File: src/rtl/cpu_mem_pkg.sv
// Shared types and constants for the core-to-memory bridge: FSM encoding,
// bus request layout and the fill value used when a response never arrives.
package cpu_mem_pkg;

  localparam int unsigned BUS_ADDR_W  = 32;
  localparam int unsigned BUS_DATA_W  = 32;
  localparam int unsigned TIMEOUT_DEF = 255;

  localparam logic [BUS_DATA_W-1:0] ZERO_FILL = '0;

  typedef enum logic [2:0] {
    ST_IDLE   = 3'd0,
    ST_D_REQ  = 3'd1,
    ST_D_RESP = 3'd2,
    ST_I_REQ  = 3'd3,
    ST_I_RESP = 3'd4,
    ST_DONE   = 3'd5
  } state_e;

  typedef struct packed {
    logic [3:0]            we;
    logic [BUS_ADDR_W-1:0] addr;
    logic [BUS_DATA_W-1:0] wdata;
  } bus_req_t;

endpackage

File: src/rtl/bus_req_chan.sv
// Request side of the memory bus: holds valid/we/addr/wdata stable until the
// slave accepts, and counts cycles spent waiting for the matching response.
module bus_req_chan
  import cpu_mem_pkg::*;
#(
  parameter int unsigned ADDR_W  = BUS_ADDR_W,
  parameter int unsigned DATA_W  = BUS_DATA_W,
  parameter int unsigned TIMEOUT = TIMEOUT_DEF
) (
  input  logic              clk,
  input  logic              resetn,
  input  logic              launch,
  input  logic [3:0]        launch_we,
  input  logic [ADDR_W-1:0] launch_addr,
  input  logic [DATA_W-1:0] launch_wdata,
  input  logic              cnt_en,
  output logic              accepted,
  output logic              at_limit,
  output logic              bus_req_valid,
  input  logic              bus_req_ready,
  output logic [3:0]        bus_req_we,
  output logic [ADDR_W-1:0] bus_req_addr,
  output logic [DATA_W-1:0] bus_req_wdata
);

  localparam logic [7:0] CNT_LAST = 8'(TIMEOUT - 1);

  logic [7:0] wait_cnt;

  assign accepted = bus_req_valid && bus_req_ready;
  assign at_limit = (wait_cnt == CNT_LAST);

  always_ff @(posedge clk or negedge resetn) begin
    if (!resetn) begin
      bus_req_valid <= 1'b0;
      bus_req_we    <= 4'h0;
      bus_req_addr  <= '0;
      bus_req_wdata <= '0;
    end else if (launch) begin
      bus_req_valid <= 1'b1;
      bus_req_we    <= launch_we;
      bus_req_addr  <= launch_addr;
      bus_req_wdata <= launch_wdata;
    end else if (accepted) begin
      bus_req_valid <= 1'b0;
    end
  end

  // Restarted at acceptance so it measures only the response wait.
  always_ff @(posedge clk or negedge resetn) begin
    if (!resetn) begin
      wait_cnt <= 8'd0;
    end else if (accepted) begin
      wait_cnt <= 8'd0;
    end else if (cnt_en) begin
      wait_cnt <= wait_cnt + 8'd1;
    end
  end

endmodule

File: src/rtl/cpu_mem_bridge.sv
// Serialises the core's data access and instruction fetch onto one valid/ready
// memory bus, data first, stalling the core until both have completed.
module cpu_mem_bridge
  import cpu_mem_pkg::*;
#(
  parameter int unsigned ADDR_W  = BUS_ADDR_W,
  parameter int unsigned DATA_W  = BUS_DATA_W,
  parameter int unsigned TIMEOUT = TIMEOUT_DEF
) (
  input  logic              clk,
  input  logic              resetn,
  input  logic              inst_req_en,
  input  logic [ADDR_W-1:0] inst_req_addr,
  output logic [DATA_W-1:0] inst_rdata,
  input  logic              data_req_en,
  input  logic [3:0]        data_wen,
  input  logic [ADDR_W-1:0] data_addr,
  input  logic [DATA_W-1:0] data_wdata,
  output logic [DATA_W-1:0] data_rdata,
  output logic              cpu_stall,
  output logic              bus_err,
  output logic              bus_req_valid,
  input  logic              bus_req_ready,
  output logic [3:0]        bus_req_we,
  output logic [ADDR_W-1:0] bus_req_addr,
  output logic [DATA_W-1:0] bus_req_wdata,
  input  logic              bus_resp_valid,
  input  logic [DATA_W-1:0] bus_resp_rdata
);

  state_e            state, state_nxt;
  logic              take;
  logic              lat_i_pend;
  logic [3:0]        lat_wen;
  logic [ADDR_W-1:0] lat_i_addr;
  logic              launch;
  bus_req_t          launch_req;
  logic              accepted, at_limit;
  logic              resp_st, cnt_en, tmo;
  logic              d_load, i_load;
  logic [DATA_W-1:0] load_val;

  assign take    = (state == ST_IDLE) && (data_req_en || inst_req_en);
  assign resp_st = (state == ST_D_RESP) || (state == ST_I_RESP);
  assign cnt_en  = resp_st && !bus_resp_valid;
  assign tmo     = cnt_en && at_limit;
  assign load_val = tmo ? DATA_W'(ZERO_FILL) : bus_resp_rdata;

  assign cpu_stall = ((state != ST_IDLE) && (state != ST_DONE)) || take;

  always_comb begin
    state_nxt        = state;
    launch           = 1'b0;
    launch_req.we    = data_wen;
    launch_req.addr  = data_addr;
    launch_req.wdata = data_wdata;
    d_load           = 1'b0;
    i_load           = 1'b0;
    case (state)
      ST_IDLE: begin
        if (data_req_en) begin
          state_nxt = ST_D_REQ;
          launch    = 1'b1;
        end else if (inst_req_en) begin
          state_nxt        = ST_I_REQ;
          launch           = 1'b1;
          launch_req.we    = 4'h0;
          launch_req.addr  = inst_req_addr;
          launch_req.wdata = '0;
        end
      end
      ST_D_REQ: if (accepted) state_nxt = ST_D_RESP;
      ST_D_RESP: begin
        if (bus_resp_valid || tmo) begin
          // A store has no read target, so data_rdata is left alone.
          d_load = (lat_wen == 4'h0);
          if (lat_i_pend) begin
            state_nxt        = ST_I_REQ;
            launch           = 1'b1;
            launch_req.we    = 4'h0;
            launch_req.addr  = lat_i_addr;
            launch_req.wdata = '0;
          end else begin
            state_nxt = ST_DONE;
          end
        end
      end
      ST_I_REQ: if (accepted) state_nxt = ST_I_RESP;
      ST_I_RESP: begin
        if (bus_resp_valid || tmo) begin
          i_load    = 1'b1;
          state_nxt = ST_DONE;
        end
      end
      ST_DONE: state_nxt = ST_IDLE;
      default: state_nxt = ST_IDLE;
    endcase
  end

  always_ff @(posedge clk or negedge resetn) begin
    if (!resetn) begin
      state      <= ST_IDLE;
      lat_i_pend <= 1'b0;
      bus_err    <= 1'b0;
    end else begin
      state <= state_nxt;
      if (take) lat_i_pend <= inst_req_en;
      if (tmo || (bus_resp_valid && !resp_st)) bus_err <= 1'b1;
    end
  end

  // Request fields are only read after being sampled, so they need no reset.
  always_ff @(posedge clk) begin
    if (take) begin
      lat_wen    <= data_wen;
      lat_i_addr <= inst_req_addr;
    end
  end

  always_ff @(posedge clk or negedge resetn) begin
    if (!resetn) begin
      inst_rdata <= '0;
      data_rdata <= '0;
    end else begin
      if (d_load) data_rdata <= load_val;
      if (i_load) inst_rdata <= load_val;
    end
  end

  bus_req_chan #(
    .ADDR_W  (ADDR_W),
    .DATA_W  (DATA_W),
    .TIMEOUT (TIMEOUT)
  ) u_req_chan (
    .clk           (clk),
    .resetn        (resetn),
    .launch        (launch),
    .launch_we     (launch_req.we),
    .launch_addr   (launch_req.addr),
    .launch_wdata  (launch_req.wdata),
    .cnt_en        (cnt_en),
    .accepted      (accepted),
    .at_limit      (at_limit),
    .bus_req_valid (bus_req_valid),
    .bus_req_ready (bus_req_ready),
    .bus_req_we    (bus_req_we),
    .bus_req_addr  (bus_req_addr),
    .bus_req_wdata (bus_req_wdata)
  );

endmodule

File: config.mk
export PLATFORM = asap7
export DESIGN_NAME = cpu_mem_bridge
export DESIGN_NICKNAME = d
export VERILOG_FILES = /design/src/rtl/cpu_mem_pkg.sv /design/src/rtl/bus_req_chan.sv /design/src/rtl/cpu_mem_bridge.sv
export SDC_FILE = /design/constraint.sdc
export NUM_CORES = 1
export LEC_CHECK = 0
export BUFFER_PORTS_ARGS = -buffer_cell BUFx3_ASAP7_75t_R
export CORE_MARGIN = 1.5
export CORE_UTILIZATION = 51
export CORNER = TC
export CTS_CLUSTER_SIZE = 24
export DETAILED_ROUTE_END_ITERATION = 10
export PLACE_DENSITY = 0.89
export SYNTH_ARGS = -nofsm -noshare
export SYNTH_HDL_FRONTEND = slang
export SYNTH_SLANG_ARGS = --single-unit
File: constraint.sdc
# times in ps, capacitances in fF
create_clock -name clk -period 410 [get_ports clk]
set_input_delay 20.5 -clock clk [delete_from_list [all_inputs] [get_ports clk]]
set_output_delay 20.5 -clock clk [all_outputs]
set_load 10 [all_outputs]
Word-level counts from Yosys, hierarchy flattened
Index checks and enable logic that the tools add are counted.
{"block": "op_classes", "eq_ne": 11, "n_reduce_logical": 19, "n_addsub": 1, "n_mux": 27}
{"cell": "two-way mux 68 bit", "n": 4}
{"cell": "one-hot mux 68 bit (2 select lines)", "n": 1}
{"cell": "two-way mux 32 bit", "n": 1}
{"cell": "two-way mux 3 bit", "n": 7}
{"cell": "two-way mux 8 bit", "n": 2}
{"cell": "one-hot mux 3 bit (5 select lines)", "n": 1}
{"cell": "two-way mux 1 bit", "n": 10}
{"cell": "adder 8 x 1 -> 8 bit, second input constant", "n": 1}
{"cell": "equality test 8 bit, second input constant", "n": 1}
{"cell": "equality test 3 x 2 -> 1 bit, second input constant", "n": 2}
{"cell": "logical AND 1 bit", "n": 6}
{"cell": "inequality test 3 bit, second input constant", "n": 2}
{"cell": "logical OR 1 bit", "n": 5}
{"cell": "AND reduction 5 bit", "n": 1}
{"cell": "logical NOT 4 bit", "n": 1}
{"cell": "inequality test 2 x 1 -> 1 bit, second input constant", "n": 2}
{"cell": "inequality test 2 bit, second input constant", "n": 2}
{"cell": "nonzero test 2 bit", "n": 2}
{"cell": "equality test 3 x 1 -> 1 bit, second input constant", "n": 1}
{"cell": "equality test 3 bit, second input constant", "n": 1}
{"cell": "logical NOT 3 bit", "n": 1}
{"cell": "nonzero test 3 bit", "n": 1}
{"cell": "logical NOT 1 bit", "n": 2}
{"cell": "one-hot mux 1 bit (2 select lines)", "n": 1}
{"block": "word_totals", "wordCells": 70, "in_bits": 138, "output_inout_bits": 135, "ff_bits": 182}

Longest topological paths before layout
Gate-level depths: netlist (run 1).
{"block": "depth", "ltp_word": 8, "depth_mapped": 9, "mapped_depth_nobuf": 5}

Hierarchy
A second synthesis (run 1) with hierarchy kept.
{"block": "hier_totals", "hier_cells": 825, "area_unflattened_um2": 120.518}
{"mod": "cpu_mem_bridge", "instances": 1, "area_each_um2": 72.331, "cells_each": 495, "seq_area_each_um2": 36.654}
{"mod": "bus_req_chan", "instances": 1, "area_each_um2": 48.187, "cells_each": 330, "seq_area_each_um2": 29.189}

Worst setup path after synthesis (run 1)
No wires, ideal clock.
{"block": "synth_path", "kind": "register to register", "start": "reg u_req_chan.wait_cnt[4]", "end": "reg u_req_chan.bus_req_addr[10]", "arrival_ps": 333.9, "required_time_ps": 391.2, "period_less_slack_ps": 352.7, "stages_incl_launch_ff": 9, "setup_ps": 18.8, "setup_slack_ps": 57.3, "path_buffers": 3, "cell_sequence": "DFFASRHQNx1 > OR4x1 > OR5x1 > BUFx3 > OA211x2 > BUFx3 > BUFx3 > NAND2x1 > OA21x2"}
{"block": "synth_between", "elab_chain_cells": 5, "elab_cells_between_ends": 7, "classes_between": "eq/ne: 1; mux: 4; reduce/logical: 2"}
{"item": "from (decl)", "line_no": "bus_req_chan.sv:28", "text": "logic [7:0] wait_cnt;"}
{"item": "from (signal assigned)", "line_no": "bus_req_chan.sv:56", "text": "wait_cnt <= wait_cnt + 8'd1;"}
{"item": "equality test 8 bit *", "line_no": "bus_req_chan.sv:31", "text": "assign at_limit = (wait_cnt == CNT_LAST);"}
{"item": "logical AND 1 bit *", "line_no": "cpu_mem_bridge.sv:46", "text": "assign tmo = cnt_en && at_limit;"}
{"item": "logical OR 1 bit *", "line_no": "cpu_mem_bridge.sv:74", "text": "if (bus_resp_valid || tmo) begin"}
{"item": "two-way mux 68 bit or two-way mux 1 bit (tied branches)", "line_no": "cpu_mem_bridge.sv:74"}
{"item": "one-hot mux 68 bit (2 select lines) or one-hot mux 1 bit (2 select lines) (tied branches)", "line_no": "cpu_mem_bridge.sv:59", "text": "case (state)"}
{"item": "to (signal assigned)", "line_no": "bus_req_chan.sv:42", "text": "bus_req_addr <= launch_addr;"}
{"item": "to (decl)", "line_no": "bus_req_chan.sv:22", "text": "output logic [ADDR_W-1:0] bus_req_addr,"}
Every way passes the cells marked *; elsewhere a longest branch is shown, timed or not.
A chain may end at the register's enable or synchronous reset.

Worst setup path after layout (run 1)
{"block": "layout_path", "start": "reg state[1]", "end": "reg u_req_chan.bus_req_addr[10]"}
{"block": "layout_between", "elab_chain_cells": 7, "elab_cells_between_ends": 11, "classes_between": "eq/ne: 2; mux: 4; reduce/logical: 5"}
{"item": "from (decl)", "line_no": "cpu_mem_bridge.sv:31", "text": "state_e state, state_nxt;"}
{"item": "from (signal assigned)", "line_no": "cpu_mem_bridge.sv:106", "text": "state <= state_nxt;"}
{"item": "equality test 3 x 2 -> 1 bit or equality test 3 bit (tied branches)", "line_no": "cpu_mem_bridge.sv:44, cpu_mem_bridge.sv:59"}
{"item": "logical OR 1 bit", "line_no": "cpu_mem_bridge.sv:44", "text": "assign resp_st = (state == ST_D_RESP) || (state == ST_I_RESP);"}
{"item": "logical AND 1 bit", "line_no": "cpu_mem_bridge.sv:45", "text": "assign cnt_en = resp_st && !bus_resp_valid;"}
{"item": "logical AND 1 bit", "line_no": "cpu_mem_bridge.sv:46"}
{"item": "logical OR 1 bit", "line_no": "cpu_mem_bridge.sv:74"}
{"item": "two-way mux 68 bit or two-way mux 1 bit (tied branches)", "line_no": "cpu_mem_bridge.sv:74"}
{"item": "one-hot mux 68 bit (2 select lines) or one-hot mux 1 bit (2 select lines) (tied branches)", "line_no": "cpu_mem_bridge.sv:59"}
Several ways; a longest one is shown, not always the timed one.

==> key figures, run 1 <==
Status
  – Outcome: completed

Logic synthesis
  – Syn_area_per_cell: 0.140 um^2
  – Distinct cell type count after synthesis: 30
  – Register bit total from synthesis: 182
  – Register area share after synthesis: 52.0%
  – Ys Warns: 1
  – Synthesized instance count: 906
  – Mapped Area: 127 um^2

Route
  – Drt drc: 0
  – Total wire length: 4480 um
  – Vias: 13000
  – DR WL/cell: 2.51 um
  – Via/cell ratio: 7.29
  – First DRT Iteration DRCs: 586
  – Drt pass-1 iters: 4
  – Antenna Nets Post-Route: 0

Flow run
  – Max-cap violation count: 0

GRT
  – Number of global-route vias before repair: 11400
  – Tot GR Track Use: 13.8%
  – GR M4 Demand/Resource: 4.23%
  – First-pass GRT wire length: 6180 um
  – Grt total ovfl: 0
  – Routing usage on M2: 28.7%
  – GR peak layer: M3
  – GR Layer Usage M3: 30.2%
  – Largest net degree at the start of global routing: 89

Timing
  – Tcrit/Tclk final: 94.9%
  – Slew headroom: 44.6%
  – Fmax achieved: 2.57 GHz
  – RSZ-0062 raised after global routing: false
  – Setup-failing EPs final: 0
  – Worst Clk Skew: 6.64 ps
  – Fin Hold WS: 1.88 ps
  – Max-slew violations: 0
  – Worst-Margin Slew: 177 ps
  – Final hold violation count: 0
  – Min Tclk post-route: 389 ps
  – TNS Setup: 0 ps

Setup path
  – Worst path arrival time: 466 ps
  – Kind of critical path: flip-flop to flip-flop
  – R2R Setup Slk: 21 ps
  – Critical Path RT: 487 ps
  – Critical path capture point type: flip-flop
  – Worst Path Max Fanout: 15
  – Worst R2R End: u_req_chan.bus_req_addr[10]
  – Reg2Reg Depth: 7
  – Worst Setup Start Kind: flip-flop
  – Reg2reg start: state[1]

Clock tree
  – H-tree levels: 4
  – CTS tree: done
  – Worst-path clk slew: 20 ps
  – CTS Root Cell: BUFx4
  – Clock Latency Late Sink: 86 ps
  – Max clock buf depth: 2
  – CTS buffer count: 17
  – # clock sinks: 182

Hold path
  – WHS Endpoint: data_rdata[30]
  – Worst hold path type: input port to flip-flop
  – Hold path cells: 5
  – Hold Startpoint: bus_resp_rdata[30]

Place
  – DP HPWL: 2360 um
  – RD Place Congestion: 0.567
  – I/O Buffers: 272
  – Placed inst area: 157 um^2

Floorplanning
  – Die Area: 352 um^2
  – IO Count: 273
  – Die span in x: 18.8 um
  – Rows: 57
  – Initial Util: 52.3%
  – Core ar.: 242 um^2
  – Die Ht: 18.8 um

Power and ir drop
  – Net Sw Frac: 46.9%
  – Clock power frac: 14.2%
  – Tot Pwr: 3.22 mW
  – PwrDens: 16900 mW/mm^2
  – Cell leakage power: 153 nW
  – Internal Pwr Total: 1.71 mW
  – Combinational power share: 56.3%
  – Psw: 1.51 mW
  – Max VDD drop: 8420 uV
  – Seq pwr share: 29.5%

Finish
  – Final nets: 1792
  – Diodes inserted: 0
  – Commonest non-fill, non-tap cell in the layout: BUFx2
  – Most frequent cells in the layout: BUFx2 (365), BUFx3 (286), INVx1 (174)
  – Final core utilization: 78.8%
  – Area grow syn2layout: 50.6%
  – Share of cells above drive strength 1: 46.7%
  – Cell area after layout: 191 um^2
state kept, by name, summed over array words and instances (netlist names):
register                  count
u_req_chan.bus_req_addr      32
u_req_chan.wait_cnt           8
lat_wen                       4
bus_err                       1
lat_i_pend                    1
lat_i_addr                   32
state                         3
u_req_chan.bus_req_valid      1
u_req_chan.bus_req_wdata     32
inst_rdata                   32
data_rdata                   32
u_req_chan.bus_req_we         4
final cells by class:
type	count	area (um^2)
Clock buffer	19	3.88
Clock inverter	13	3.02
Fill cell	854	51.2
Inverter	174	7.61
Multi-Input combinational cell	473	47.5
Sequential cell	182	65.8
Tap cell	114	3.32
Tie cell	146	6.39
Timing Repair Buffer	660	53.1
metal layers:
metal  share of wire (%)  wire length, um
M4                    17              749
M3                    53             2390
M5                   4.7              212
M7                     0                0
M6                     0                0
M2                    25             1130
per-stage QoR:
stage | cells | setup WS [ps]
4_1_cts | 1701 | 33.8
6_report | 1781 | 21.0
2_1_floorplan | 1051 | 57.3
5_1_grt | 1781 | 12.2
3_5_place_dp | 1384 | 51.3
3_3_place_gp | 1384 | 55.8
worst max-delay path, stage by stage (launching register included):
cell and delay (ps):
DFFASRHQNx1 96, AND3x1 64, OAI21x1 23, OA211x2 70, BUFx6f 40, AO221x1 35, OA21x2 24, BUFx2 18
cells in the mapped netlist:
cell         count  area (um^2)
OA33x2           1        0.146
AND2x2          39         3.41
BUFx2           70         5.10
OA22x2           1        0.146
AO21x1         103         9.01
NOR3x1           1        0.160
OR4x1            5        0.510
AND4x1          34         3.47
AO221x1         32         4.67
AO32x1          68         7.93
AOI211x1         1        0.175
OAI21x1          7        0.816
INVx1          174         7.61
XNOR2x2          1        0.160
OR2x2            3        0.262
BUFx3            6        0.525
AND5x1           1        0.117
OA21x2          35         3.57
NAND2x1         40         3.50
OA211x2          2        0.233
OR3x1            8        0.700
AOI21x1          3        0.350
AND3x1          73         6.39
TIEHIx1          1       0.0437
XOR2x2           4        0.642
AOI221x1         1        0.204
DFFASRHQNx1    146         55.3
DFFHQNx1        36         10.5
NOR2x1           9        0.787
OR5x1            1        0.117
cell families after synthesis:
group	synth area share, %
buf+inv	10.5
simple gates	15.3
flops	52.0
xor+xnor	0.633
compound gates	21.5
other cells	0.0346
worst max path at each step:
stage	start	to	slack, ps	cells after the start
after global routing	state[1]	u_req_chan.bus_req_addr[10]	12	7
after detailed placement	u_req_chan.wait_cnt[4]	u_req_chan.bus_req_addr[24]	51	6
after floorplan	u_req_chan.wait_cnt[4]	u_req_chan.bus_req_addr[10]	57	8
after global placement	u_req_chan.wait_cnt[4]	u_req_chan.bus_req_addr[24]	56	6
after CTS	state[1]	cpu_stall	34	4
final	state[1]	u_req_chan.bus_req_addr[10]	21	7
power by group through the flow:
stage               Combinational, mW  Clock (mW)  Sequential, mW
floorplan                        1.27           0           0.927
CTS                              1.75       0.453           0.937
finish                           1.81       0.457           0.950
global route                     1.85       0.469           0.956
detailed placement               1.64           0           0.950
global placement                 1.62           0           0.948
timing repair:
| action | CTS | global route |
|---|---|---|
| endpoints found under the hold margin | 239 | 49 |
| hold buffers | 285 | 80 |
| setup buffers | 0 | 0 |
Power figures use the tool's default switching activity.
==> run 2, diff against run 1 <==
==> constraint.sdc (replaced) <==
# times in ps, capacitances in fF
create_clock -name clk -period 410 [get_ports clk]
set_input_delay 20.5 -clock clk [delete_from_list [all_inputs] [get_ports clk]]
set_output_delay 20.5 -clock clk [all_outputs]
set_load 2 [all_outputs]
==> key figures, run 2 (synthesis gave the netlist of run 1 again) <==
Route
  – Antenna Nets Post-Route: 0
  – Drt pass-1 iters: 4
  – Via/cell ratio: 7.25
  – First DRT Iteration DRCs: 498
  – DR WL/cell: 2.45 um
  – Drt drc: 0
  – Vias: 12900
  – Total wire length: 4350 um

Floorplanning
  – Die Ht: 18.8 um
  – IO Count: 273
  – Rows: 57
  – Die Area: 352 um^2
  – Die span in x: 18.8 um
  – Core ar.: 242 um^2
  – Initial Util: 52.3%

Clock tree
  – CTS Root Cell: BUFx4
  – CTS tree: done
  – Max clock buf depth: 2
  – CTS buffer count: 17
  – H-tree levels: 4
  – Postcts setup bufs: 0
  – Worst-path clk slew: 18 ps
  – Clock Latency Late Sink: 86 ps
  – # clock sinks: 182

Power and ir drop
  – Max VDD drop: 5850 uV
  – PwrDens: 14000 mW/mm^2
  – Cell leakage power: 152 nW
  – Tot Pwr: 2.65 mW

Setup path
  – Kind of critical path: flip-flop to output pin
  – R2R Setup Slk: 29 ps
  – Worst path arrival time: 373 ps
  – Critical path capture point type: output pin
  – Crit path top cell by count: BUFx3
  – Slowest library cell on the worst path: DFFASRHQNx1
  – Worst Setup Start Kind: flip-flop
  – Delay of the slowest critical-path stage: 90 ps
  – CP cell instances: AND3x2 -> OA21x2 -> BUFx3 -> OR3x1 -> BUFx3
  – Worst R2R End: u_req_chan.bus_req_wdata[20]
  – Crit. Startpoint: state[2]
  – Worst Path Max Fanout: 13
  – Reg2Reg Depth: 7
  – Critical Path RT: 390 ps
  – Reg2reg start: u_req_chan.wait_cnt[4]

GRT
  – Grt total ovfl: 0
  – Number of global-route vias before repair: 11300
  – Largest net degree at the start of global routing: 90
  – First-pass GRT wire length: 6100 um
  – Routing usage on M2: 28.9%
  – Tot GR Track Use: 13.6%
  – GR M4 Demand/Resource: 4.19%
  – GR peak layer: M2
  – GR Layer Usage M3: 28.5%

Finish
  – Most frequent cells in the layout: BUFx2 (358), BUFx3 (292), INVx1 (174)
  – Diodes inserted: 0
  – Share of cells above drive strength 1: 46.7%
  – Commonest non-fill, non-tap cell in the layout: BUFx2
  – Cell area after layout: 189 um^2
  – Final nets: 1791
  – Area grow syn2layout: 49.5%

Place
  – Place WS: 51.5 ps
  – DP HPWL: 2400 um
  – Placed inst area: 158 um^2
  – RD Place Congestion: 0.571
  – I/O Buffers: 272

Timing
  – Fin Hold WS: 3.35 ps
  – Worst-Margin Slew: 291 ps
  – Slew headroom: 9.07%
  – Min Tclk post-route: 393 ps
  – Final hold violation count: 0
  – RSZ-0062 raised after global routing: false
  – Tcrit/Tclk final: 95.9%
  – TNS Setup: 0 ps
  – Final WS setup: 16.9 ps
  – Setup-failing EPs final: 0
  – Max-slew violations: 0
  – Fmax achieved: 2.54 GHz
  – Worst Clk Skew: 5.71 ps

Hold path
  – Hold Startpoint: bus_resp_rdata[6]
  – Worst hold path type: input port to flip-flop
  – Hold path cells: 5
  – WHS Endpoint: inst_rdata[6]

Flow run
  – Max-cap violation count: 0

Status
  – Outcome: completed
## run 2: changes by cell type in the layout (fill, tap and decap cells not counted), sizes merged
cell / before / now
BUF: 679 / 676
INV: 180 / 185
OA21: 35 / 36
CKINVDC: 7 / 3
## run 2: worst max-delay path, delay by kind of cell (launching register included)
kind	cells	cell delay, ps
flip-flops	1	90
AND/OR/NAND/NOR	2	79
buffers and inverters	2	61
AO/OA/AOI/OAI	1	52
## run 2: layout make-up
class	instances	area, um^2
Multi-Input combinational cell	474	47.6
Tap cell	114	3.32
Tie cell	146	6.39
Timing Repair Buffer	658	52.9
Inverter	174	7.61
Clock buffer	18	3.44
Sequential cell	182	65.8
Fill cell	824	52.5
Clock inverter	14	2.23
## run 2: report_power, final
group          switching, mW  leakage, nW  total (mW)  internal, mW
registers              0.117         32.4       0.948         0.831
logic                  0.628          112        1.27         0.646
clock network          0.232         7.22       0.430         0.198
total                  0.977          152        2.65          1.67
## run 2: per-layer routing
metal	vias up	share of wire (%)	routed length, um
M4	237	17	724
M7	-	0	0
M3	1636	51	2240
M1	4457	-	-
M2	6576	26	1140
M6	0	0	0
M5	4	5.7	248
## run 2: how the worst max path moves through the flow
stage                                  endpoint  slack (ps)  cells past startpoint
floorplan           u_req_chan.bus_req_addr[10]          57                      8
global placement    u_req_chan.bus_req_addr[13]          56                      6
detailed placement  u_req_chan.bus_req_addr[13]          51                      6
CTS                                   cpu_stall          10                      5
global route                          cpu_stall           8                      5
finish                                cpu_stall          17                      5
## run 2: per-stage QoR
stage / util [%] / std cells
floorplan: - / 1051
global placement: 65.1 / 1390
detailed placement: 65.1 / 1390
CTS: 76.1 / 1709
global route: 78.3 / 1780
finish: 78.3 / 1780
## run 2: timing repair
action | CTS | global route
setup endpoints to repair | 1 | 1
hold endpoints to repair | 237 | 42
gates cloned | 1 | 0
gates resized for setup | 0 | 1
hold buffers | 286 | 71
==> run 3, diff against run 2 <==
--- a/config.mk
+++ b/config.mk
@@ -6,12 +6,13 @@
 export NUM_CORES = 1
 export LEC_CHECK = 0
 export BUFFER_PORTS_ARGS = -buffer_cell BUFx3_ASAP7_75t_R
-export CORE_MARGIN = 1.5
+export CORE_MARGIN = 1
 export CORE_UTILIZATION = 51
 export CORNER = TC
 export CTS_CLUSTER_SIZE = 24
 export DETAILED_ROUTE_END_ITERATION = 10
 export PLACE_DENSITY = 0.89
+export SETUP_SLACK_MARGIN = 40.0
 export SYNTH_ARGS = -nofsm -noshare
 export SYNTH_HDL_FRONTEND = slang
 export SYNTH_SLANG_ARGS = --single-unit
==> key figures, run 3 (synthesis gave the netlist of run 1 again) <==
Clock tree
  – CTS tree: done
  – H-tree levels: 4
  – CTS Root Cell: BUFx4
  – CTS buffer count: 17
  – Worst-path clk slew: 22 ps
  – Clock Latency Late Sink: 88 ps
  – # clock sinks: 182
  – Max clock buf depth: 2

Timing
  – Worst-Margin Slew: 208 ps
  – Fin Hold WS: 1.85 ps
  – Worst Clk Skew: 9.42 ps
  – Final WS setup: 43.3 ps
  – RSZ-0062 raised after global routing: false
  – Setup-failing EPs final: 0
  – Final hold violation count: 0
  – TNS Setup: 0 ps
  – Tcrit/Tclk final: 89.4%
  – Fmax achieved: 2.73 GHz
  – Slew headroom: 35.0%
  – Max-slew violations: 0
  – Min Tclk post-route: 367 ps

Setup path
  – R2R Setup Slk: 43 ps
  – Crit. Startpoint: u_req_chan.wait_cnt[4]
  – Slowest library cell on the worst path: DFFASRHQNx1
  – Buffers plus inverters on the worst setup path: 2
  – Worst path arrival time: 430 ps
  – Reg2reg start: u_req_chan.wait_cnt[4]
  – Critical path's top delay family: simple AND/OR/NAND/NOR gates
  – Worst Setup Start Kind: flip-flop
  – Kind of critical path: flip-flop to flip-flop
  – Critical path capture point type: flip-flop
  – CP cell instances: OR4x1 -> OR5x2 -> BUFx3 -> AOI21x1 -> BUFx5 -> AND3x1 -> AO21x1
  – Critical Path RT: 473 ps
  – Worst Path Max Fanout: 32
  – Delay of the slowest critical-path stage: 74 ps

Finish
  – # fillers: 917
  – Area grow syn2layout: 48.1%
  – Most frequent cells in the layout: BUFx2 (337), BUFx3 (290), INVx1 (174)
  – Share of cells above drive strength 1: 46.0%
  – Post-route insts no fill: 1759
  – Diodes inserted: 0
  – Final nets: 1768
  – Commonest non-fill, non-tap cell in the layout: BUFx2

Route
  – Antenna Nets Post-Route: 0
  – Total wire length: 4150 um
  – First DRT Iteration DRCs: 433
  – DR WL/cell: 2.36 um
  – Vias: 12800
  – Drt drc: 0
  – Via/cell ratio: 7.28
  – Drt pass-1 iters: 4

Power and ir drop
  – Cell leakage power: 149 nW
  – Max VDD drop: 5790 uV
  – Tot Pwr: 2.65 mW
  – PwrDens: 14100 mW/mm^2

GRT
  – First-pass GRT wire length: 6150 um
  – Tot GR Track Use: 14.9%
  – Number of global-route vias before repair: 11500
  – Grt total ovfl: 0
  – Largest net degree at the start of global routing: 66

Place
  – Placed cell count: 1384
  – DP HPWL: 2220 um
  – RD Place Congestion: 0.576
  – I/O Buffers: 272
  – Place WS: 24.5 ps

Hold path
  – Hold Startpoint: bus_resp_rdata[8]
  – Worst hold path type: input port to flip-flop

Floorplanning
  – Rows: 58
  – Die Area: 315 um^2
  – Core ar.: 246 um^2
  – Initial Util: 51.4%
  – Die span in x: 17.8 um
  – Die Ht: 17.8 um
  – IO Count: 273

Flow run
  – Max-cap violation count: 0

Status
  – Outcome: completed
-- run 3: repair_timing --
item	in CTS	in global routing
pin swaps	1	2
endpoints found under the setup margin	65	77
setup buffers	3	3
hold endpoints to repair	258	28
hold buffers	285	52
-- run 3: metrics by stage --
step	util, %	cell area (um^2)
finish	76.2	188
global route	76.2	188
CTS	74.5	183
detailed placement	63.7	157
global placement	63.7	157
floorplan	-	133
-- run 3: area by class of cell --
| cell class | count | area, um^2 | area share (%) |
|---|---|---|---|
| clock inverters | 10 | 1.22 | 0.653 |
| flip-flops and latches | 182 | 65.8 | 35.1 |
| multi-input cells | 473 | 47.5 | 25.3 |
| inverters | 174 | 7.61 | 4.06 |
| well taps | 116 | 3.38 | 1.80 |
| repair buffers | 636 | 51.3 | 27.4 |
| clock buffers | 22 | 4.23 | 2.25 |
| tie cells | 146 | 6.39 | 3.41 |
-- run 3: per-layer routing --
| layer | share of wire [%] | global-route usage [%] | wire length (um) | up-vias |
|---|---|---|---|---|
| M1 | - | - | - | 4409 |
| M2 | 27 | 32.6 | 1140 | 6561 |
| M3 | 52 | 31.4 | 2160 | 1613 |
| M4 | 16 | 4.78 | 674 | 222 |
| M5 | 4.2 | 4.32 | 174 | 2 |
| M6 | 0 | 0 | 0 | 0 |
| M7 | 0 | 0 | 0 | - |
-- run 3: worst min-delay path, delay by kind of cell --
kind            cells  cell delay [ps]
buf+inv             3               50
simple gates        1               16
compound gates      1               17
-- run 3: where the power goes --
part / internal (mW) / total, mW / leakage [nW] / switching (mW)
combinational: 0.644 / 1.27 / 109 / 0.625
sequential: 0.831 / 0.941 / 32.4 / 0.110
clock: 0.226 / 0.439 / 7.53 / 0.213
-- run 3: worst paths after layout --
check / to / cells past startpoint
setup reg to reg: inst_rdata[10] / 7
min in group asynchronous: inst_rdata[23] / 5
max in group asynchronous: u_req_chan.bus_req_wdata[10] / 5
hold reg to reg: lat_i_addr[7] / 2
hold / removal: data_rdata[8] / 5
setup / recovery: inst_rdata[10] / 7
